$ cat src/rtl/return_pkg.sv
// Shared types and widths for the return packer: FSM states, accumulator and byte sizes.
// Count is one bit wider than a nibble so that a flush from 13 valid bits can pad to 16.
package return_pkg;
  localparam int ACC_W  = 16;
  localparam int BYTE_W = 8;
  localparam int CNT_W  = 5;

  typedef enum logic {
    ACCUM = 1'b0,
    PUSH  = 1'b1
  } state_t;
endpackage

$ cat src/rtl/return_fifo.sv
// First-word-fall-through byte queue: head visible the edge after the write lands, zero when empty.
// Backpressure: wr_rdy drops when full unless the head is being popped on the same edge.
module return_fifo
  import return_pkg::*;
#(
  parameter int DEPTH = 4
) (
  input  logic              clk,
  input  logic              rst,
  input  logic              wr_vld,
  input  logic [BYTE_W-1:0] wr_dat,
  output logic              wr_rdy,
  output logic              rd_vld,
  output logic [BYTE_W-1:0] rd_dat,
  input  logic              rd_rdy
);
  localparam int PTR_W = $clog2(DEPTH);
  localparam logic [PTR_W:0] FULL_OCC = (PTR_W + 1)'(DEPTH);

  logic [BYTE_W-1:0] mem [DEPTH];
  logic [PTR_W-1:0]  wr_ptr;
  logic [PTR_W-1:0]  rd_ptr;
  logic [PTR_W:0]    occ;
  logic              push;
  logic              pop;

  assign rd_vld = (occ != '0);
  assign wr_rdy = (occ != FULL_OCC) || (rd_vld && rd_rdy);
  assign push   = wr_vld && wr_rdy;
  assign pop    = rd_vld && rd_rdy;
  assign rd_dat = rd_vld ? mem[rd_ptr] : '0;

  always_ff @(posedge clk) begin
    if (push) mem[wr_ptr] <= wr_dat;
  end

  // Pointers are PTR_W bits wide, so wrap modulo DEPTH is implicit.
  always_ff @(posedge clk) begin
    if (rst) begin
      wr_ptr <= '0;
      rd_ptr <= '0;
      occ    <= '0;
    end else begin
      if (push) wr_ptr <= wr_ptr + 1'b1;
      if (pop)  rd_ptr <= rd_ptr + 1'b1;
      case ({push, pop})
        2'b10:   occ <= occ + 1'b1;
        2'b01:   occ <= occ - 1'b1;
        default: occ <= occ;
      endcase
    end
  end
endmodule

$ cat src/rtl/return_packer.sv
// Packs 1-bit and 5-bit child returns LSB-first into bytes; a completed byte reaches the output two edges after its last bit.
// Backpressure: in_ready low while a full byte waits in the accumulator; a full FIFO stalls the push.
module return_packer
  import return_pkg::*;
#(
  parameter int DEPTH = 4
) (
  input  logic              _clock,
  input  logic              _reset,
  input  logic              i,
  input  logic              i_valid,
  input  logic [4:0]        bus_i,
  input  logic              bus_valid,
  input  logic              flush,
  output logic              in_ready,
  output logic [BYTE_W-1:0] return_dat,
  output logic              return_par,
  output logic              return_valid,
  input  logic              out_ready
);
  localparam logic [CNT_W-1:0] ONE_BYTE  = CNT_W'(BYTE_W);
  localparam logic [CNT_W-1:0] TWO_BYTES = CNT_W'(2 * BYTE_W);

  state_t           state;
  logic [ACC_W-1:0] acc;
  logic [CNT_W-1:0] cnt;
  logic [ACC_W-1:0] add_val;
  logic [CNT_W-1:0] add_len;
  logic [CNT_W-1:0] cnt_sum;
  logic [CNT_W-1:0] cnt_new;
  logic             push_rdy;

  // Bus bits land first, the single bit sits just above them.
  always_comb begin
    add_val = '0;
    add_len = '0;
    if (bus_valid) begin
      add_val = ACC_W'(bus_i);
      add_len = CNT_W'(5);
      if (i_valid) begin
        add_val = ACC_W'({i, bus_i});
        add_len = CNT_W'(6);
      end
    end else if (i_valid) begin
      add_val = ACC_W'(i);
      add_len = CNT_W'(1);
    end
    cnt_sum = cnt + add_len;
    cnt_new = cnt_sum;
    if (flush && (cnt_sum[2:0] != 3'd0)) cnt_new = {cnt_sum[CNT_W-1:3] + 1'b1, 3'b000};
  end

  // Bits above cnt are always zero, so OR-in and zero-padding need no masking.
  always_ff @(posedge _clock) begin
    if (_reset) begin
      state    <= ACCUM;
      acc      <= '0;
      cnt      <= '0;
      in_ready <= 1'b1;
    end else begin
      case (state)
        ACCUM: begin
          acc <= acc | (add_val << cnt[2:0]);
          cnt <= cnt_new;
          if (cnt_new >= ONE_BYTE) begin
            state    <= PUSH;
            in_ready <= 1'b0;
          end
        end
        PUSH: begin
          if (push_rdy) begin
            acc <= acc >> BYTE_W;
            cnt <= cnt - ONE_BYTE;
            if (cnt < TWO_BYTES) begin
              state    <= ACCUM;
              in_ready <= 1'b1;
            end
          end
        end
      endcase
    end
  end

  return_fifo #(.DEPTH(DEPTH)) u_fifo (
    .clk    (_clock),
    .rst    (_reset),
    .wr_vld (state == PUSH),
    .wr_dat (acc[BYTE_W-1:0]),
    .wr_rdy (push_rdy),
    .rd_vld (return_valid),
    .rd_dat (return_dat),
    .rd_rdy (out_ready)
  );

  assign return_par = ^return_dat;
endmodule

$ cat config.mk
export PLATFORM = ihp-sg13g2
export DESIGN_NAME = return_packer
export DESIGN_NICKNAME = d
export VERILOG_FILES = /design/src/rtl/return_pkg.sv /design/src/rtl/return_fifo.sv /design/src/rtl/return_packer.sv
export SDC_FILE = /design/constraint.sdc
export NUM_CORES = 1
export LEC_CHECK = 0
export ABC_CLOCK_PERIOD_IN_PS = 1100
export BUFFER_PORTS_ARGS = -buffer_cell sg13g2_buf_2
export CORE_MARGIN = 30
export CORE_UTILIZATION = 39
export CTS_CLUSTER_DIAMETER = 120
export CTS_CLUSTER_SIZE = 6
export DETAILED_ROUTE_END_ITERATION = 10
export PLACE_DENSITY = 0.68
export SETUP_SLACK_MARGIN = 0.02
export SYNTH_ARGS = -nofsm -noshare
export SYNTH_HDL_FRONTEND = slang
export SYNTH_HIERARCHICAL = 1
export SYNTH_SLANG_ARGS = --single-unit
$ cat constraint.sdc
create_clock -name _clock -period 1.1 [get_ports _clock]
set_input_delay 0.11 -clock _clock [delete_from_list [all_inputs] [get_ports _clock]]
set_output_delay 0.11 -clock _clock [all_outputs]
set_load 0.02 [all_outputs]
==> flow_metrics.env, run 1 <==
export IMPL_cp_max_fo=8
export IMPL_synthesis_area_mm2=0.00611
export IMPL_rsz0062_at_grt="yes"
export IMPL_max_freq_ghz=0.653
export IMPL_outcome="finished, violations left"
export IMPL_core_mm2=0.0156
export IMPL_power_leakage_uw=0.525
export IMPL_initial_core_util_pct=39.3
export IMPL_clk_latency_ns=0.33
export IMPL_ys_seq_area_share_pct=48.9
export IMPL_wl_metal2_um=5800
export IMPL_final_hold_viol_count=0
export IMPL_start_kind="flop"
export IMPL_dpl_hpwl_um=7920
export IMPL_routed_wl_metal3_um=4660
export IMPL_wl_metal4_um=108
export IMPL_clk_path_buf_depth=2
export IMPL_ctsHoldBuffers=0
export IMPL_synth_most_common_cell="dfrbpq_1"
export IMPL_finalNetCount=496
export IMPL_setup_ws_ns=-0.432
export IMPL_reg2reg_depth=8
export IMPL_first_pass_iters=4
export IMPL_num_rows=33
export IMPL_routed_wl_um=10600
export IMPL_final_util_pct=51.9
export IMPL_slew_headroom_pct=91.9
export IMPL_drv_cap=0
export IMPL_pre_cts_ws_ns=-0.0925
export IMPL_vdd_drop_max_uv=10100
export IMPL_area_growth_pct=32.3
export IMPL_failed_checks="fanout limit, setup timing"
export IMPL_netlist_area_leader_share_pct=48.9
export IMPL_tap_cells=0
export IMPL_cts_sinks=61
export IMPL_crit_type="reg -> out"
export IMPL_grt_overflow=0
export IMPL_fp_dieW_um=185
export IMPL_grt_usage_pct=4.34
export IMPL_ant_nets=0
export IMPL_diodes=0
export IMPL_yosys_cell_types_count=36
export IMPL_design_die_area_mm2=0.0343
export IMPL_synth_area_leaders="dfrbpq_1, mux2_1, mux4_1"
export IMPL_root_buffer="buf_4"
export IMPL_synth_top_area_cell="dfrbpq_1"
export IMPL_via_count=2707
export IMPL_antenna_found_initial=0
export IMPL_arrival_ns=1.42
export IMPL_yosysWarnings=4
export IMPL_drive_above_1_share_pct=20.3
export IMPL_finalClockSkew_ns=0.00504
export IMPL_io_pins=23
export IMPL_post_route_period_util_pct=139
export IMPL_cts_buffers=17
export IMPL_synth_seq_cells=61
export IMPL_power_density_mw_per_mm2=954
export IMPL_gp_congestion=0.500
export IMPL_ys_flop_type="dfrbpq_1"
export IMPL_port_buffers=22
export IMPL_die_h_um=185
export IMPL_drv_fanout=1
export IMPL_hold_worst_slack_ns=0.0696
export IMPL_r2r_start="cnt[0]"
export IMPL_grt_pass1_vias=2790
export IMPL_wl_per_cell_um=21.3
export IMPL_setup_tns_ns=-1.62
export IMPL_drt_iter0_drc=146
export IMPL_syn_inst=321
export IMPL_hold_path_end="in_ready"
export IMPL_cp_required_ns=0.99
export IMPL_hp_start="_reset"
export IMPL_drc=0
export IMPL_worst_slew_pin_slew_ns=0.204
export IMPL_finalPower_uw=7710
export IMPL_worstReg2RegEnd="in_ready"
export IMPL_avgSynthCellArea_um2=19.0
export IMPL_end_kind="primary output"
export IMPL_via_per_inst=5.45
export IMPL_cts_tree="done"
export IMPL_hold_depth=4
export IMPL_synth_common_cells="dfrbpq_1, mux2_1, nor2_1"
export IMPL_cts_max_level=4
export IMPL_setup_viol=16
export IMPL_r2r_slack_ns=-0.09
export IMPL_min_period_ns=1.53
export IMPL_grt_pass1_wl_um=17200
export IMPL_clk_pin_slew_worst_paths_ns=0.03
export IMPL_drv_slew=0
export IMPL_min_path_type="in -> reg"
export IMPL_grt_start_max_net_pins=17
-- layer usage --
metal	track usage [%]	vias to the layer above	share of wire (%)
Metal1	-	1477	-
Metal4	0	0	1.0
Metal3	6.98	24	44
Metal2	10.8	1206	55
Metal5	0	-	0
-- worst max-delay path, stage by stage, from the launching register on --
cell and delay (ns):
dfrbpq_2 0.20, buf_16 0.09, mux4_1 0.23, and2_2 0.10, xnor2_1 0.10, xnor2_1 0.12, xnor2_1 0.12, buf_2 0.13
-- registers in the layout, summed over array words and instances, names as in the netlist, named ones only --
register       flops
u_fifo/occ         3
u_fifo/wr_ptr      2
state              1
cnt                5
u_fifo/rd_ptr      2
u_fifo/mem        32
in_ready           1
acc               13
-- cell families after synthesis --
group / after synthesis / synth area share, %
AO/OA/AOI/OAI: 48 / 8.31
XOR/XNOR: 14 / 3.32
buffers and inverters: 31 / 4.63
flip-flops: 61 / 48.9
multiplexers: 48 / 16.9
other: 2 / 0.237
AND/OR/NAND/NOR: 117 / 17.8
-- layout make-up --
class	instances	area (um^2)
Clock buffer	29	479
Timing Repair Buffer	105	1200
Clock inverter	3	16.3
Fill cell	865	7480
Inverter	11	61.7
Sequential cell	61	3000
Multi-Input combinational cell	227	2880
Tie cell	61	443
-- report_power, final --
part	total, uW	internal, uW	switching (uW)
clock network	1880	1220	652
registers	3970	3720	251
logic	1860	1060	801
-- per-stage QoR --
stage,cell area (um^2),std cells
global placement,7140,448
floorplan,6590,380
finish,8080,497
CTS,7820,485
global route,8080,497
detailed placement,7140,448
-- layout by cell type, fill, tap and decap left out, drive strengths merged, types with 3 or more instances in the layout --
master / count
or2: 3
nor2b: 9
buf: 134
nand4: 8
and2: 18
nor2: 24
nand3: 6
o21ai: 13
a21oi: 16
tiehi: 61
inv: 14
mux2: 40
mux4: 8
nand2b: 10
a221oi: 9
dfrbpq: 61
and4: 4
a21o: 3
nor3: 6
or3: 3
xor2: 7
xnor2: 7
nand2: 19
a22oi: 7
-- worst max path at each step --
| stage | endpoint | cells after the start | slack, ns |
|---|---|---|---|
| after floorplan | return_par | 6 | -0.02 |
| after global placement | return_par | 7 | -0.05 |
| after detailed placement | state | 7 | -0.09 |
| after CTS | return_par | 7 | -0.44 |
| after global routing | return_par | 7 | -0.53 |
| final | return_par | 7 | -0.43 |
-- repair_timing --
action,in CTS,in global routing
gates resized for setup,18,31
setup buffers,6,18
pin swaps,18,25
endpoints found under the setup margin,21,51
Power figures use the tool's default switching activity.
==> run 2, diff against run 1 <==
--- a/config.mk
+++ b/config.mk
@@ -7,12 +7,14 @@
 export LEC_CHECK = 0
 export ABC_CLOCK_PERIOD_IN_PS = 1100
 export BUFFER_PORTS_ARGS = -buffer_cell sg13g2_buf_2
+export CELL_PAD_IN_SITES_DETAIL_PLACEMENT = 1
+export CELL_PAD_IN_SITES_GLOBAL_PLACEMENT = 1
 export CORE_MARGIN = 30
 export CORE_UTILIZATION = 39
 export CTS_CLUSTER_DIAMETER = 120
 export CTS_CLUSTER_SIZE = 6
 export DETAILED_ROUTE_END_ITERATION = 10
-export PLACE_DENSITY = 0.68
+export PLACE_DENSITY = 0.78
 export SETUP_SLACK_MARGIN = 0.02
 export SYNTH_ARGS = -nofsm -noshare
 export SYNTH_HDL_FRONTEND = slang
==> run 2 against run 1 <==
  * Global-route usage up 0.61 points
  * Critical path type unchanged
  * First-iteration DRC count down 9.6%
  * Design area about the same
  * Cell count down 0.60%
  * The flow still finishes with violations (fanout limit, setup timing)
  * Sequential power about the same
  * Critical path depth unchanged
  * Sequential cell count unchanged
  * Hold slack worse by 0.0063 ns
==> flow_metrics.env, run 2 (synthesis gave the netlist of run 1 again) <==
export IMPL_arrival_ns=1.42
export IMPL_vdd_drop_max_uv=21900
export IMPL_final_hold_viol_count=0
export IMPL_finalNetCount=493
export IMPL_pre_cts_ws_ns=-0.125
export IMPL_finalClockSkew_ns=0.00521
export IMPL_largest_reg_flops=32
export IMPL_io_pins=23
export IMPL_worstReg2RegEnd="state"
export IMPL_grt_pass1_wl_um=19400
export IMPL_slew_headroom_pct=92.4
export IMPL_grt_usage_pct=4.95
export IMPL_r2r_start="cnt[0]"
export IMPL_setup_ws_ns=-0.434
export IMPL_cts_max_level=4
export IMPL_fp_dieW_um=185
export IMPL_initial_core_util_pct=39.3
export IMPL_cts_buffers=17
export IMPL_end_kind="primary output"
export IMPL_design_die_area_mm2=0.0343
export IMPL_wl_per_cell_um=24.4
export IMPL_cp_max_fo=8
export IMPL_gp_congestion=0.488
export IMPL_routed_wl_um=12000
export IMPL_power_density_mw_per_mm2=956
export IMPL_setup_tns_ns=-2.03
export IMPL_mostFrequentLayoutCell="buf_1"
export IMPL_min_path_type="in -> reg"
export IMPL_setup_viol=18
export IMPL_drive_above_1_share_pct=20.4
export IMPL_root_buffer="buf_4"
export IMPL_num_rows=33
export IMPL_reg_top3="u_fifo/mem x32, acc x13, cnt x5"
export IMPL_wl_metal4_um=92
export IMPL_max_freq_ghz=0.652
export IMPL_crit_type="reg -> out"
export IMPL_ctsHoldBuffers=0
export IMPL_multi_input_comb_area_mm2=0.00290
export IMPL_die_h_um=185
export IMPL_clk_path_buf_depth=2
export IMPL_top_register="u_fifo/mem"
export IMPL_post_route_period_util_pct=139
export IMPL_dpl_hpwl_um=8790
export IMPL_ant_nets=0
export IMPL_routed_wl_metal3_um=4820
export IMPL_layout_common_cells="buf_1, tiehi, dfrbpq_1"
export IMPL_reg2reg_depth=7
export IMPL_power_leakage_uw=0.472
export IMPL_drt_iter0_drc=132
export IMPL_grt_overflow=0
export IMPL_via_count=2740
export IMPL_dp_cells=448
export IMPL_drc=0
export IMPL_port_buffers=22
export IMPL_cts_sinks=61
export IMPL_drv_fanout=1
export IMPL_grt_pass1_vias=2963
export IMPL_clk_pin_slew_worst_paths_ns=0.03
export IMPL_hold_depth=3
export IMPL_regArea_mm2=0.00300
export IMPL_rsz0062_at_grt="yes"
export IMPL_diodes=0
export IMPL_start_kind="flop"
export IMPL_outcome="finished, violations left"
export IMPL_r2r_slack_ns=-0.12
export IMPL_grt_start_max_net_pins=17
export IMPL_num_fill_cells=1034
export IMPL_hold_path_end="cnt[4]"
export IMPL_drv_cap=0
export IMPL_cts_tree="done"
export IMPL_failed_checks="fanout limit, setup timing"
export IMPL_clk_latency_ns=0.33
export IMPL_worst_slew_pin_slew_ns=0.191
export IMPL_min_period_ns=1.53
export IMPL_wl_metal2_um=7140
export IMPL_via_per_inst=5.55
export IMPL_tap_cells=0
export IMPL_drv_slew=0
export IMPL_hold_worst_slack_ns=0.0633
export IMPL_fin_cells=494
export IMPL_area_growth_pct=32.3
export IMPL_first_pass_iters=4
export IMPL_cp_required_ns=0.99
export IMPL_core_mm2=0.0156
export IMPL_antenna_found_initial=0
export IMPL_hp_start="_reset"
-- run 2: report_power, final --
part	internal, uW	switching [uW]
Sequential	3720	249
Combinational	1010	835
Clock	1220	687
-- run 2: how the worst max path moves through the flow --
stage | start | end | slack (ns) | cells after the start
finish | flop | return_par | -0.43 | 7
global route | flop | return_par | -0.55 | 7
CTS | flop | return_par | -0.46 | 7
detailed placement | cnt[0] | cnt[3] | -0.13 | 8
global placement | flop | return_par | -0.08 | 7
floorplan | flop | return_par | -0.02 | 6
-- run 2: layout make-up --
cell class,count,share of cell area [%]
Clock buffer,29,5.92
Sequential cell,61,37.1
Clock inverter,3,0.202
Timing Repair Buffer,102,14.6
Inverter,11,0.808
Multi-Input combinational cell,227,35.9
Tie cell,61,5.47
-- run 2: worst max-delay path, cell delays in order, from the launching register on --
cell,delay (ns)
dfrbpq_1,0.19
buf_8,0.11
mux4_1,0.23
and2_2,0.11
xnor2_1,0.10
xnor2_1,0.13
xnor2_1,0.11
buf_2,0.12
-- run 2: stage by stage --
| stage | cell area, um^2 | utilization [%] | power, uW |
|---|---|---|---|
| 2_1_floorplan | 6590 | - | 5180 |
| 3_3_place_gp | 7170 | 46.1 | 5620 |
| 3_5_place_dp | 7170 | 46.1 | 5690 |
| 4_1_cts | 7880 | 50.6 | 7710 |
| 5_1_grt | 8090 | 51.9 | 8080 |
| 6_report | 8090 | 51.9 | 7730 |
-- run 2: metal layers --
metal	share of wire, %	GRT usage, %	vias up
Metal2	59	13.0	1244
Metal3	40	7.36	25
Metal4	0.76	0.0260	0
Metal1	-	-	1471
Metal5	0	0	-
-- run 2: what timing repair did --
action / in CTS / in global routing
setup buffers: 7 / 22
setup endpoints to repair: 23 / 61
gates resized for setup: 23 / 27
pin swaps: 16 / 24
==> run 3, diff against run 2 <==
--- a/config.mk
+++ b/config.mk
@@ -10,11 +10,11 @@
 export CELL_PAD_IN_SITES_DETAIL_PLACEMENT = 1
 export CELL_PAD_IN_SITES_GLOBAL_PLACEMENT = 1
 export CORE_MARGIN = 30
-export CORE_UTILIZATION = 39
+export CORE_UTILIZATION = 45
 export CTS_CLUSTER_DIAMETER = 120
 export CTS_CLUSTER_SIZE = 6
 export DETAILED_ROUTE_END_ITERATION = 10
-export PLACE_DENSITY = 0.78
+export PLACE_DENSITY = 0.87
 export SETUP_SLACK_MARGIN = 0.02
 export SYNTH_ARGS = -nofsm -noshare
 export SYNTH_HDL_FRONTEND = slang
==> run 3 against run 2 <==
  * The run still ends with fanout limit, setup timing unresolved
  * Sequential share of layout area down 1.0 points
  * Clock power about the same
  * Wire length increased by 16%
  * First-iteration DRC count rose by 42%
  * Non-clock buffer count up 20
  * Critical path type unchanged
==> flow_metrics.env, run 3 (synthesis gave the netlist of run 1 again) <==
export IMPL_dp_cells=458
export IMPL_hp_start="bus_i[4]"
export IMPL_num_fill_cells=855
export IMPL_clk_latency_ns=0.34
export IMPL_drv_slew=0
export IMPL_pre_cts_ws_ns=-0.113
export IMPL_start_kind="flop"
export IMPL_largest_reg_flops=32
export IMPL_cts_tree="done"
export IMPL_rsz0062_at_grt="yes"
export IMPL_top_register="u_fifo/mem"
export IMPL_finalPower_uw=8010
export IMPL_r2r_slack_ns=-0.18
export IMPL_grt_usage_pct=6.03
export IMPL_diodes=0
export IMPL_multi_input_comb_area_mm2=0.00288
export IMPL_seqPwrFrac_pct=49.9
export IMPL_layout_common_cells="buf_1, tiehi, dfrbpq_1"
export IMPL_cts_max_level=4
export IMPL_routed_wl_metal3_um=5240
export IMPL_setup_viol=27
export IMPL_antenna_found_initial=0
export IMPL_min_path_type="in -> reg"
export IMPL_crit_type="reg -> out"
export IMPL_finalClockSkew_ns=0.00633
export IMPL_clk_pin_slew_worst_paths_ns=0.03
export IMPL_drc=0
export IMPL_max_freq_ghz=0.632
export IMPL_grt_pass1_wl_um=21200
export IMPL_finalNetCount=513
export IMPL_tap_cells=0
export IMPL_arrival_ns=1.47
export IMPL_outcome="finished, violations left"
export IMPL_routed_wl_um=14000
export IMPL_drive_above_1_share_pct=19.8
export IMPL_grt_start_max_net_pins=17
export IMPL_ant_nets=0
export IMPL_reg_top3="u_fifo/mem x32, acc x13, cnt x5"
export IMPL_via_per_inst=5.73
export IMPL_grt_overflow=0
export IMPL_gp_congestion=0.521
export IMPL_clk_path_buf_depth=2
export IMPL_cts_sinks=61
export IMPL_setup_ws_ns=-0.482
export IMPL_share_comb_of_total_power_pct=26.1
export IMPL_fp_dieW_um=177
export IMPL_clockPowerShare_pct=24.1
export IMPL_initial_core_util_pct=46.4
export IMPL_slew_headroom_pct=91.5
export IMPL_num_rows=30
export IMPL_p_sw_uw=1910
export IMPL_drv_fanout=1
export IMPL_design_die_area_mm2=0.0312
export IMPL_wl_per_cell_um=27.2
export IMPL_cts_buffers=17
export IMPL_die_h_um=177
export IMPL_r2r_start="cnt[0]"
export IMPL_p_int_uw=6100
export IMPL_min_period_ns=1.58
export IMPL_io_pins=23
export IMPL_post_route_period_util_pct=144
export IMPL_worst_slew_pin_slew_ns=0.212
export IMPL_grt_pass1_vias=3043
export IMPL_drv_cap=0
export IMPL_end_kind="primary output"
export IMPL_root_buffer="buf_4"
export IMPL_drt_iter0_drc=187
export IMPL_vdd_drop_max_uv=8780
export IMPL_mostFrequentLayoutCell="buf_1"
export IMPL_highest_layer="Metal4"
export IMPL_p_sw_share_pct=23.9
export IMPL_wl_metal2_um=8480
export IMPL_fin_cells=514
export IMPL_regArea_mm2=0.00300
export IMPL_cp_required_ns=0.99
export IMPL_core_mm2=0.0132
export IMPL_final_hold_viol_count=0
export IMPL_failed_checks="fanout limit, setup timing"
export IMPL_first_pass_iters=4
export IMPL_power_leakage_uw=0.306
export IMPL_via_count=2945
export IMPL_dpl_hpwl_um=9120
export IMPL_area_growth_pct=36.1
export IMPL_cp_max_fo=8
export IMPL_port_buffers=22
export IMPL_power_density_mw_per_mm2=963
export IMPL_wl_metal4_um=241
run 3: cell types whose count changed in the layout (fill, tap and decap cells not counted), sizes merged:
cell	before	now
buf	131	150
dlygate4sd3	0	1
run 3: final cells by class:
| type | instances | area share (%) |
|---|---|---|
| Clock buffer | 29 | 5.76 |
| Clock inverter | 3 | 0.196 |
| Inverter | 11 | 0.872 |
| Multi-Input combinational cell | 227 | 34.6 |
| Sequential cell | 61 | 36.0 |
| Tie cell | 61 | 5.32 |
| Timing Repair Buffer | 122 | 17.2 |
run 3: timing repair:
action	4_1_cts	5_1_grt
pin swaps	22	22
hold buffers	1	0
hold endpoints to repair	1	0
gates resized for setup	35	16
endpoints found under the setup margin	48	53
setup buffers	14	15
run 3: worst paths after layout:
kind,endpoint,depth (start not counted)
setup / recovery,return_par,8
setup reg to reg,in_ready,8
hold reg to reg,acc[10],2
hold / removal,acc[11],6
run 3: layer usage:
layer   vias up  track usage [%]
Metal1     1511                -
Metal2     1379             16.6
Metal3       55             8.36
Metal4        0            0.143
Metal5        -                0
run 3: per-stage QoR:
stage / utilization, % / hold slack [ns] / setup TNS, ns / instance area, um^2
global route: 63.2 / 0.190 / -4.68 / 8320
detailed placement: 55.0 / 0.294 / -0.909 / 7240
finish: 63.2 / 0.190 / -2.79 / 8320
floorplan: - / 0.163 / -0.0172 / 6590
global placement: 55.0 / 0.285 / -0.242 / 7240
CTS: 61.6 / 0.138 / -2.58 / 8110
run 3: worst max-delay path, stage by stage (launching register included):
cell      delay (ns)
dfrbpq_2        0.20
buf_16          0.09
buf_1           0.09
mux4_1          0.24
and2_2          0.11
xnor2_1         0.10
xnor2_1         0.11
xnor2_1         0.10
buf_2           0.10
run 3: power by group through the flow:
stage	Sequential [uW]	Combinational, uW	Clock, uW
2_1_floorplan	3920	1250	0
3_3_place_gp	3980	1650	0
3_5_place_dp	4000	1740	0
4_1_cts	3980	1970	1960
5_1_grt	4040	2240	2060
6_report	3990	2090	1930
